File: config.mk
export PLATFORM = ihp-sg13g2
export DESIGN_NAME = bcd_seg7_scan
export DESIGN_NICKNAME = d
export VERILOG_FILES = /design/src/rtl/bcd_display_pkg.sv /design/src/rtl/bcd_seg7_decode.sv /design/src/rtl/bcd_seg7_scan.sv
export SDC_FILE = /design/constraint.sdc
export NUM_CORES = 1
export LEC_CHECK = 0
export BUFFER_PORTS_ARGS = -buffer_cell sg13g2_buf_2
export CORE_MARGIN = 20
export CORE_UTILIZATION = 57
export CTS_CLUSTER_SIZE = 8
export DETAILED_ROUTE_END_ITERATION = 12
export PLACE_DENSITY = 0.78
export SLEW_MARGIN = 20
export SYNTH_ARGS = -nofsm -noshare
export SYNTH_HDL_FRONTEND = slang
export SYNTH_SLANG_ARGS = --single-unit
File: constraint.sdc
create_clock -name clk -period 1.5 [get_ports clk]
set_clock_uncertainty 0.05 [all_clocks]
set_input_delay 0.225 -clock clk [delete_from_list [all_inputs] [get_ports clk]]
set_output_delay 0.225 -clock clk [all_outputs]
set_load 0.02 [all_outputs]
File: src/rtl/bcd_display_pkg.sv
// Glyph constants and BCD-to-7-segment decode shared by the display blocks.
// Latency: none (types, constants and a pure function only).
// Backpressure: not applicable.
package bcd_display_pkg;

    // Segment order is {g,f,e,d,c,b,a}; a set bit means the segment is lit.
    typedef logic [6:0] seg7_t;

    localparam seg7_t SEG_BLANK = 7'h00;
    localparam seg7_t SEG_DASH  = 7'h40;

    localparam seg7_t SEG_DIGIT [10] = '{
        7'h3F, 7'h06, 7'h5B, 7'h4F, 7'h66,
        7'h6D, 7'h7D, 7'h07, 7'h7F, 7'h6F
    };

    // Active-high glyph for one nibble; A-F show a dash so a bad value stays visible.
    function automatic seg7_t bcd_to_seg7(input logic [3:0] nibble);
        seg7_t glyph;
        case (nibble)
            4'd0:    glyph = SEG_DIGIT[0];
            4'd1:    glyph = SEG_DIGIT[1];
            4'd2:    glyph = SEG_DIGIT[2];
            4'd3:    glyph = SEG_DIGIT[3];
            4'd4:    glyph = SEG_DIGIT[4];
            4'd5:    glyph = SEG_DIGIT[5];
            4'd6:    glyph = SEG_DIGIT[6];
            4'd7:    glyph = SEG_DIGIT[7];
            4'd8:    glyph = SEG_DIGIT[8];
            4'd9:    glyph = SEG_DIGIT[9];
            default: glyph = SEG_DASH;
        endcase
        return glyph;
    endfunction

endpackage

File: src/rtl/bcd_seg7_decode.sv
// Combinational BCD nibble to active-high 7-segment glyph.
// Latency: 0 cycles (pure combinational).
// Backpressure: none; output follows input.
module bcd_seg7_decode
    import bcd_display_pkg::*;
(
    input  logic [3:0] nibble,
    output seg7_t      seg
);

    // Thin wrapper so the scan block can instantiate the shared decode.
    always_comb begin
        seg = bcd_to_seg7(nibble);
    end

endmodule

File: src/rtl/bcd_seg7_scan.sv
// Multiplexed 7-segment driver: captures BCD words, applies them only at frame wraps, scans digits.
// Latency: outputs registered from (idx, shown), 1 cycle; a new word shows from the next frame.
// Backpressure: none; every updated strobe is accepted, the last one before a wrap wins.
module bcd_seg7_scan
    import bcd_display_pkg::*;
#(
    parameter int DIGITS           = 3,
    parameter int CLOCKS_PER_DIGIT = 3,
    parameter bit SEG_ACTIVE_LOW   = 1'b1,
    parameter bit AN_ACTIVE_LOW    = 1'b1,
    parameter bit BLANK_LEADING    = 1'b1,
    localparam int BCD_WIDTH       = DIGITS * 4
) (
    input  logic                 clk,
    input  logic                 rst,
    input  logic [BCD_WIDTH-1:0] bcd,
    input  logic                 updated,
    output logic [6:0]           seg,
    output logic [DIGITS-1:0]    an,
    output logic                 frame_start
);

    localparam int PW = (CLOCKS_PER_DIGIT > 1) ? $clog2(CLOCKS_PER_DIGIT) : 1;
    localparam int IW = (DIGITS > 1) ? $clog2(DIGITS) : 1;

    localparam logic [PW-1:0]     PRESC_LAST = PW'(CLOCKS_PER_DIGIT - 1);
    localparam logic [IW-1:0]     IDX_LAST   = IW'(DIGITS - 1);
    // XOR masks that turn active-high values into pin polarity; also the all-off levels.
    localparam seg7_t             SEG_OFF    = {7{SEG_ACTIVE_LOW}};
    localparam logic [DIGITS-1:0] AN_OFF     = {DIGITS{AN_ACTIVE_LOW}};

    logic [PW-1:0]        presc;
    logic [IW-1:0]        idx;
    logic [BCD_WIDTH-1:0] pend;
    logic                 pend_vld;
    logic [BCD_WIDTH-1:0] shown;

    logic                 presc_tc;
    logic                 wrap;
    logic [3:0]           cur_nibble;
    seg7_t                dec_seg;
    logic [DIGITS-1:0]    upper_nz;
    logic                 blank;
    seg7_t                seg_next;
    logic [DIGITS-1:0]    an_next;
    logic                 frame_first;

    assign presc_tc    = (presc == PRESC_LAST);
    assign wrap        = presc_tc && (idx == IDX_LAST);
    assign frame_first = (presc == '0) && (idx == '0);
    assign cur_nibble  = shown[{idx, 2'b00} +: 4];

    bcd_seg7_decode u_decode (
        .nibble (cur_nibble),
        .seg    (dec_seg)
    );

    // Prescaler and digit index: each digit holds for CLOCKS_PER_DIGIT cycles, idx wraps after the last digit.
    always_ff @(posedge clk) begin
        if (rst) begin
            presc <= '0;
            idx   <= '0;
        end else if (presc_tc) begin
            presc <= '0;
            idx   <= (idx == IDX_LAST) ? '0 : idx + IW'(1);
        end else begin
            presc <= presc + PW'(1);
        end
    end

    // Capture into pend mid-frame; swap shown only at the wrap so a frame never mixes two words.
    always_ff @(posedge clk) begin
        if (rst) begin
            pend     <= '0;
            pend_vld <= 1'b0;
            shown    <= '0;
        end else if (wrap) begin
            pend_vld <= 1'b0;
            if (updated) begin
                shown <= bcd;
            end else if (pend_vld) begin
                shown <= pend;
            end
        end else if (updated) begin
            pend     <= bcd;
            pend_vld <= 1'b1;
        end
    end

    // Leading-zero detection: upper_nz[k] is set when digit k or any higher digit is nonzero.
    always_comb begin
        logic acc;
        acc      = 1'b0;
        upper_nz = '0;
        for (int k = DIGITS - 1; k >= 0; k--) begin
            acc         = acc | (|shown[k*4 +: 4]);
            upper_nz[k] = acc;
        end
        blank    = BLANK_LEADING && (idx != '0) && !upper_nz[idx];
        seg_next = (blank ? SEG_BLANK : dec_seg) ^ SEG_OFF;
        an_next  = (blank ? '0 : (DIGITS'(1) << idx)) ^ AN_OFF;
    end

    // Output registers: one cycle behind the counters, all-off while in reset.
    always_ff @(posedge clk) begin
        if (rst) begin
            seg         <= SEG_OFF;
            an          <= AN_OFF;
            frame_start <= 1'b0;
        end else begin
            seg         <= seg_next;
            an          <= an_next;
            frame_start <= frame_first;
        end
    end

endmodule

==> impl_results.md, run 1 <==
* Layout area overhead at 16.92%
* Bufs on Longest Clock Path at 2
* Synth top area cells: dfrbpq_1 (55%), mux2_1 (8.6%), nor2_1 (6.7%)
* Fmax at 0.7806 GHz
* Max Fanout on Critical Path at 8
* Cell Rows at 20
* #FFs+latches synth at 40
* Clock Latency Late Sink at 0.23 ns
* Crit-path slowest cell: dfrbpq_1
* Syn Std Cell Area at 3593 µm²
* Unique cell type count in the Yosys netlist at 26
* Starting density of the core at 0.6000
* Vias in the first global route at 1542
* Final Hold Fails at 0
* Max-fanout violation count at 0
* Seq/Total Area, Yosys at 0.5455
* Min Tclk post-route at 1.281 ns
* Worst setup EP type: register
* Pre-CTS setup slack at 0.2405 ns
* Worst Hold Launch: rst
* ANT cells at 0
* Vias per std cell at 5.309
* Seq pwr share at 0.722
* Int Pwr at 1.747 mW
* Worst EP arrival at 1.33 ns
* Worst-margin pin slew at 0.3959 ns
* XOR/XNOR Fraction of Synth Area at 0.004040
* Reg clk slew, reported paths at 0.04 ns
* Syn Area/Cell at 17.36 µm²
* Sw Share at 0.1487
* Critical Path Start: idx[0]
* Largest family of logic cells by synthesized area: simple AND/OR/NAND/NOR gates
* Drt drc at 0
* I/O pin cnt at 26
* Design Area, Final at 4200 µm²
* Tap Cells at 0
* R2R Path End: pend[3]
* Die Y at 119.4 µm
* R2r startpoint: idx[0]
* Slew HR at 0.8421
* Unrepaired setup endpoints after global routing: false
* Final WS setup at 0.2190 ns
* Worst hold path type: in2reg
* Share of the synthesized area in the top cell type at 0.5455
* Max-Cap Viols at 0
* Core area at 5988 µm²
* Crit path capture: pend[3]
* Share of cells above drive strength 1 at 0.1348
* DR vias at 1497
* CP peak stage delay at 0.23 ns
* Setup violators final at 0
* Synth area leader: dfrbpq_1
* Routed wire per std cell at 18.67 µm
* Mux cell area share after synthesis at 0.1025
* Post-Route WL at 5265 µm
* P_sw at 0.3052 mW
* Area of the die at 14250 µm²
* Compound-cell area share of the yosys netlist at 0.07069
* First-pass DRT Iterations at 4
* Top FF cell, synth: dfrbpq_1
* Initial antenna violation count at 0
* Cells on worst reg2reg path at 7
* YS warnings at 1
* Buffer count from post-CTS setup fixing at 0
* DR iter-0 viols at 65
* GRT overflow at 0
* Port-buffer cells at 25
* H-tree depth at 3
* P_leak at 127.9 nW
* Tcrit/Tclk final at 0.8540
* Filler Cells Inserted at 306
* Worst-path cell chain: buf_1 -> nor2b_1 -> nand2b_1 -> nand2_1 -> buf_1 -> nand2_1 -> a21oi_1
* TNS Setup at 0 ns
* Clock network power share at 0.214
* Pwr/cell area at 488.7 nW/µm²
* Reg-to-reg slack, setup at 0.22 ns
* Synth Instances at 207
* Cell with the most instances after synthesis: dfrbpq_1
* Critical path data required time at 1.55 ns
* Final ANT Viol Nets at 0
* Gpl congestion at 0.4732
* Largest net degree at the start of global routing at 9
* Final HPWL DP at 4106 µm
* Combinational share of power at 0.064
* First-pass GRT wire length at 8668 µm
* CTS Sinks at 40
* Post-cts gate resize count at 0
* Nets@finish at 299
* Outcome: finished, final reports clean
* DP Area at 4070 µm²
* Worst setup SP type: register
* Tot Pwr at 2.053 mW
* DIE WIDTH at 119.4 µm
* Synth cell count leaders: dfrbpq_1 (40), nor2_1 (33), nand2_1 (29)
* Simple-Gate Fraction of Synth Area at 0.2303
* # hold bufs at CTS at 0
* CTS tree: done
* Num CTS Buffers at 9
* GRT Total Usage at 0.05558
* VDD IR max at 2.497 mV
* Crit Path Category: reg2reg
* Slew Limit Fails at 0
* Root buffer cell: buf_4
## power groups by stage
stage               Combinational, mW  Sequential (mW)  Clock, mW
floorplan                      0.0809             1.51          0
global placement                0.128             1.50          0
global route                    0.145             1.48      0.487
CTS                             0.130             1.48      0.457
detailed placement              0.130             1.50          0
finish                          0.131             1.48      0.439
## worst min path at each step
stage,endpoint,slack (ns),cells after the start
floorplan,presc[0],0.20,1
global placement,presc[0],0.23,1
detailed placement,presc[0],0.22,1
CTS,presc[0],0.07,2
global route,presc[0],0.07,2
finish,presc[0],0.08,2
## per-stage QoR
stage	cells	hold WS, ns	utilization
6_report	282	0.08496	0.7015
5_1_grt	282	0.06992	0.7015
4_1_cts	282	0.07280	0.7015
3_5_place_dp	273	0.2216	0.6797
3_3_place_gp	273	0.2252	0.6797
2_1_floorplan	246	0.2002	-
## flip-flops by register name, indices dropped and copies added, names as in the netlist
register and cells:
presc 2, frame_start 1, seg 7, pend 12
an 3, shown 12, pend_vld 1, idx 2
## cell type report
cell class / count / area, µm² / share of cell area
inverters: 5 / 27.22 / 0.006479
multi-input cells: 149 / 1464 / 0.3486
repair buffers: 39 / 328.4 / 0.07819
tie cells: 40 / 290.3 / 0.06911
clock buffers: 9 / 130.6 / 0.03110
flip-flops and latches: 40 / 1960 / 0.4665
## cell families (layout without fill, tap and decap cells)
family	count (synthesis)	in the layout
other	1	40
muxes	20	20
and+or+nand+nor	101	101
buffers and inverters	17	53
DFF	40	40
AOI/OAI and AO/OA	27	27
xor gates and xnor gates	1	1
## routing by layer
layer   global-route usage  wire, µm  vias to the layer above
Metal5                   0         0                        -
Metal4                   0        61                        0
Metal3             0.08198      2220                       16
Metal2              0.1492      2984                      638
Metal1                   -         -                      843
## cell usage in the layout (no fill, tap or decap), drive strengths merged
master and n:
and2 5, nor3 16, nand2b 4, xnor2 1, a221oi 1, inv 5, or3 3, nor2 34
dfrbpq 40, a21oi 18, o21ai 6, nor4 2, a22oi 2, mux2 20, nand2 29, nand3b 1
nand3 1, tiehi 40, nand4 2, buf 48, nor2b 4
## critical path, delay by kind of cell, from the launching register on
family                 cells  cell delay [ns]
AND/OR/NAND/NOR            4             0.44
buffers and inverters      2             0.34
flip-flops                 1             0.23
AO/OA/AOI/OAI              1             0.08
Power figures use the tool's default switching activity.
==> run 2: changes to the inputs <==
--- a/config.mk
+++ b/config.mk
@@ -7,10 +7,11 @@
 export LEC_CHECK = 0
 export BUFFER_PORTS_ARGS = -buffer_cell sg13g2_buf_2
 export CORE_MARGIN = 20
-export CORE_UTILIZATION = 57
+export CORE_UTILIZATION = 60
 export CTS_CLUSTER_SIZE = 8
 export DETAILED_ROUTE_END_ITERATION = 12
-export PLACE_DENSITY = 0.78
+export PLACE_DENSITY = 0.82
+export SKIP_LAST_GASP = 1
 export SLEW_MARGIN = 20
 export SYNTH_ARGS = -nofsm -noshare
 export SYNTH_HDL_FRONTEND = slang
==> constraint.sdc (replaced) <==
create_clock -name clk -period 1.6 [get_ports clk]
set_clock_uncertainty 0.05 [all_clocks]
set_input_delay 0.24 -clock clk [delete_from_list [all_inputs] [get_ports clk]]
set_output_delay 0.24 -clock clk [all_outputs]
set_load 0.02 [all_outputs]
==> run 2 against run 1 <==
  * Combinational power shrank 8%
  * Worst hold slack better by 0.056 ns
  * Register-to-register slack better by 0.09 ns
  * Setup slack better by 0.090 ns
  * Sequential power down 6%
  * Highest routed layer is now Metal5
==> impl_results.md, run 2 (synthesis gave the netlist of run 1 again) <==
* VDD IR max at 2.721 mV
* Area of the die at 13780 µm²
* Routed wire per std cell at 18.91 µm
* Top flop regs: pend: 12 flops, shown: 12 flops, seg: 7 flops
* Vias in the first global route at 1496
* Num CTS Buffers at 9
* Final HPWL DP at 4213 µm
* # hold bufs at CTS at 0
* Slew Limit Fails at 0
* Slew HR at 0.8611
* Unrepaired setup endpoints after global routing: false
* Metal4 Wirelength at 89 µm
* Multi-input logic area at 1464 µm²
* Worst-path cell chain: buf_1 -> nor2b_1 -> a22oi_1 -> mux2_1 -> nor2_1 -> o21ai_1
* Worst Hold Launch: bcd[2]
* Pwr/cell area at 459.2 nW/µm²
* Die Y at 117.4 µm
* Max-fanout violation count at 0
* Final Hold Fails at 0
* Critical path data required time at 1.65 ns
* Metal3 Wirelength at 2227 µm
* Post-cts gate resize count at 0
* Buf/Inv on CP at 1
* Buffer count from post-CTS setup fixing at 0
* Metal3 usage at 0.08582
* Crit Path Category: reg2reg
* CP peak stage delay at 0.29 ns
* Starting density of the core at 0.6513
* CTS tree: done
* Max-Cap Viols at 0
* Reg-to-reg slack, setup at 0.31 ns
* First-pass GRT wire length at 8611 µm
* DR iter-0 viols at 67
* I/O pin cnt at 26
* Most frequent cells in the layout: dfrbpq_1 (40), tiehi (40), nor2_1 (33)
* Tcrit/Tclk final at 0.8070
* GRT Max-Usage Layer: Metal2
* Layout area overhead at 16.72%
* Worst-margin pin slew at 0.3482 ns
* H-tree depth at 3
* Fmax at 0.7745 GHz
* Clock Latency Late Sink at 0.22 ns
* GR Util Metal2 at 0.1486
* DR vias at 1512
* Worst setup SP type: register
* Worst hold path type: in2reg
* Drt drc at 0
* Final ANT Viol Nets at 0
* Tap Cells at 0
* Filler Cells Inserted at 256
* CTS Sinks at 40
* Vias per std cell at 5.381
* GRT Total Usage at 0.05661
* CP Depth at 6
* Setup violators final at 0
* Nets@finish at 298
* GRT overflow at 0
* Post-Route WL at 5314 µm
* Initial antenna violation count at 0
* Worst setup EP type: register
* Gpl congestion at 0.4772
* Endpoint with the worst hold slack: pend[2]
* Max Fanout on Critical Path at 8
* Hold Path Stages at 3
* TNS Setup at 0 ns
* Core area at 5516 µm²
* R2r startpoint: idx[0]
* DIE WIDTH at 117.4 µm
* Root buffer cell: buf_4
* Min Tclk post-route at 1.291 ns
* Family with the most delay on the worst path: compound AO/OA/AOI/OAI gates
* Cell Rows at 19
* Reg clk slew, reported paths at 0.04 ns
* Wl on Metal2 at 2987 µm
* ANT cells at 0
* Grt Metal4 use at 0
* Crit-path slowest cell: a22oi_1
* Cells on worst reg2reg path at 6
* Port-buffer cells at 25
* Bufs on Longest Clock Path at 2
* Worst EP arrival at 1.35 ns
* Minimum hold slack at 0.1408 ns
* R2R Path End: seg[0]
* Register area at 1960 µm²
* P_leak at 101.3 nW
* Share of cells above drive strength 1 at 0.1352
* Largest net degree at the start of global routing at 9
* First-pass DRT Iterations at 4
* Outcome: finished, final reports clean
==> run 2: changes by cell type in the layout (fill, tap and decap cells not counted), sizes merged <==
cell and delta:
buf -1
==> run 2: cell type report <==
class / count / area share
flip-flops and latches: 40 / 0.4673
multi-input cells: 149 / 0.3492
repair buffers: 38 / 0.07659
tie cells: 40 / 0.06923
clock buffers: 9 / 0.03116
inverters: 5 / 0.006491
==> run 2: metrics by stage <==
stage / instances / setup WS [ns] / cell area (µm²) / util / power, mW
after CTS: 281 / 0.3199 / 4193 / 0.7602 / 1.939
after detailed placement: 272 / 0.3288 / 4062 / 0.7365 / 1.524
after global routing: 281 / 0.2291 / 4193 / 0.7602 / 1.989
after global placement: 272 / 0.3831 / 4062 / 0.7365 / 1.522
final: 281 / 0.3088 / 4193 / 0.7602 / 1.925
after floorplan: 246 / 0.5279 / 3876 / - / 1.487
==> run 2: metal layers <==
layer	vias up	part of all wire
Metal1	836	-
Metal2	648	0.56
Metal3	26	0.42
Metal4	2	0.017
Metal5	-	0.0019
==> run 2: worst max path at each step <==
stage	from	end	slack, ns
floorplan	idx[0]	seg[5]	0.53
global placement	idx[0]	seg[0]	0.38
detailed placement	idx[0]	seg[0]	0.33
CTS	idx[0]	seg[0]	0.32
global route	idx[0]	pend[3]	0.23
finish	idx[0]	seg[0]	0.31
==> run 2: worst reg2reg max path, delay by kind of cell (launching register included) <==
kind                   cells  stage delay [ns]
AO/OA/AOI/OAI              2             0.36
multiplexers               1             0.24
buffers and inverters      1             0.15
flip-flops                 1             0.24
AND/OR/NAND/NOR            2             0.14
==> run 2: power breakdown <==
| group | internal [mW] | switching, mW |
|---|---|---|
| sequential | 1.38 | 0.0106 |
| combinational | 0.0533 | 0.0680 |
| clock | 0.206 | 0.209 |
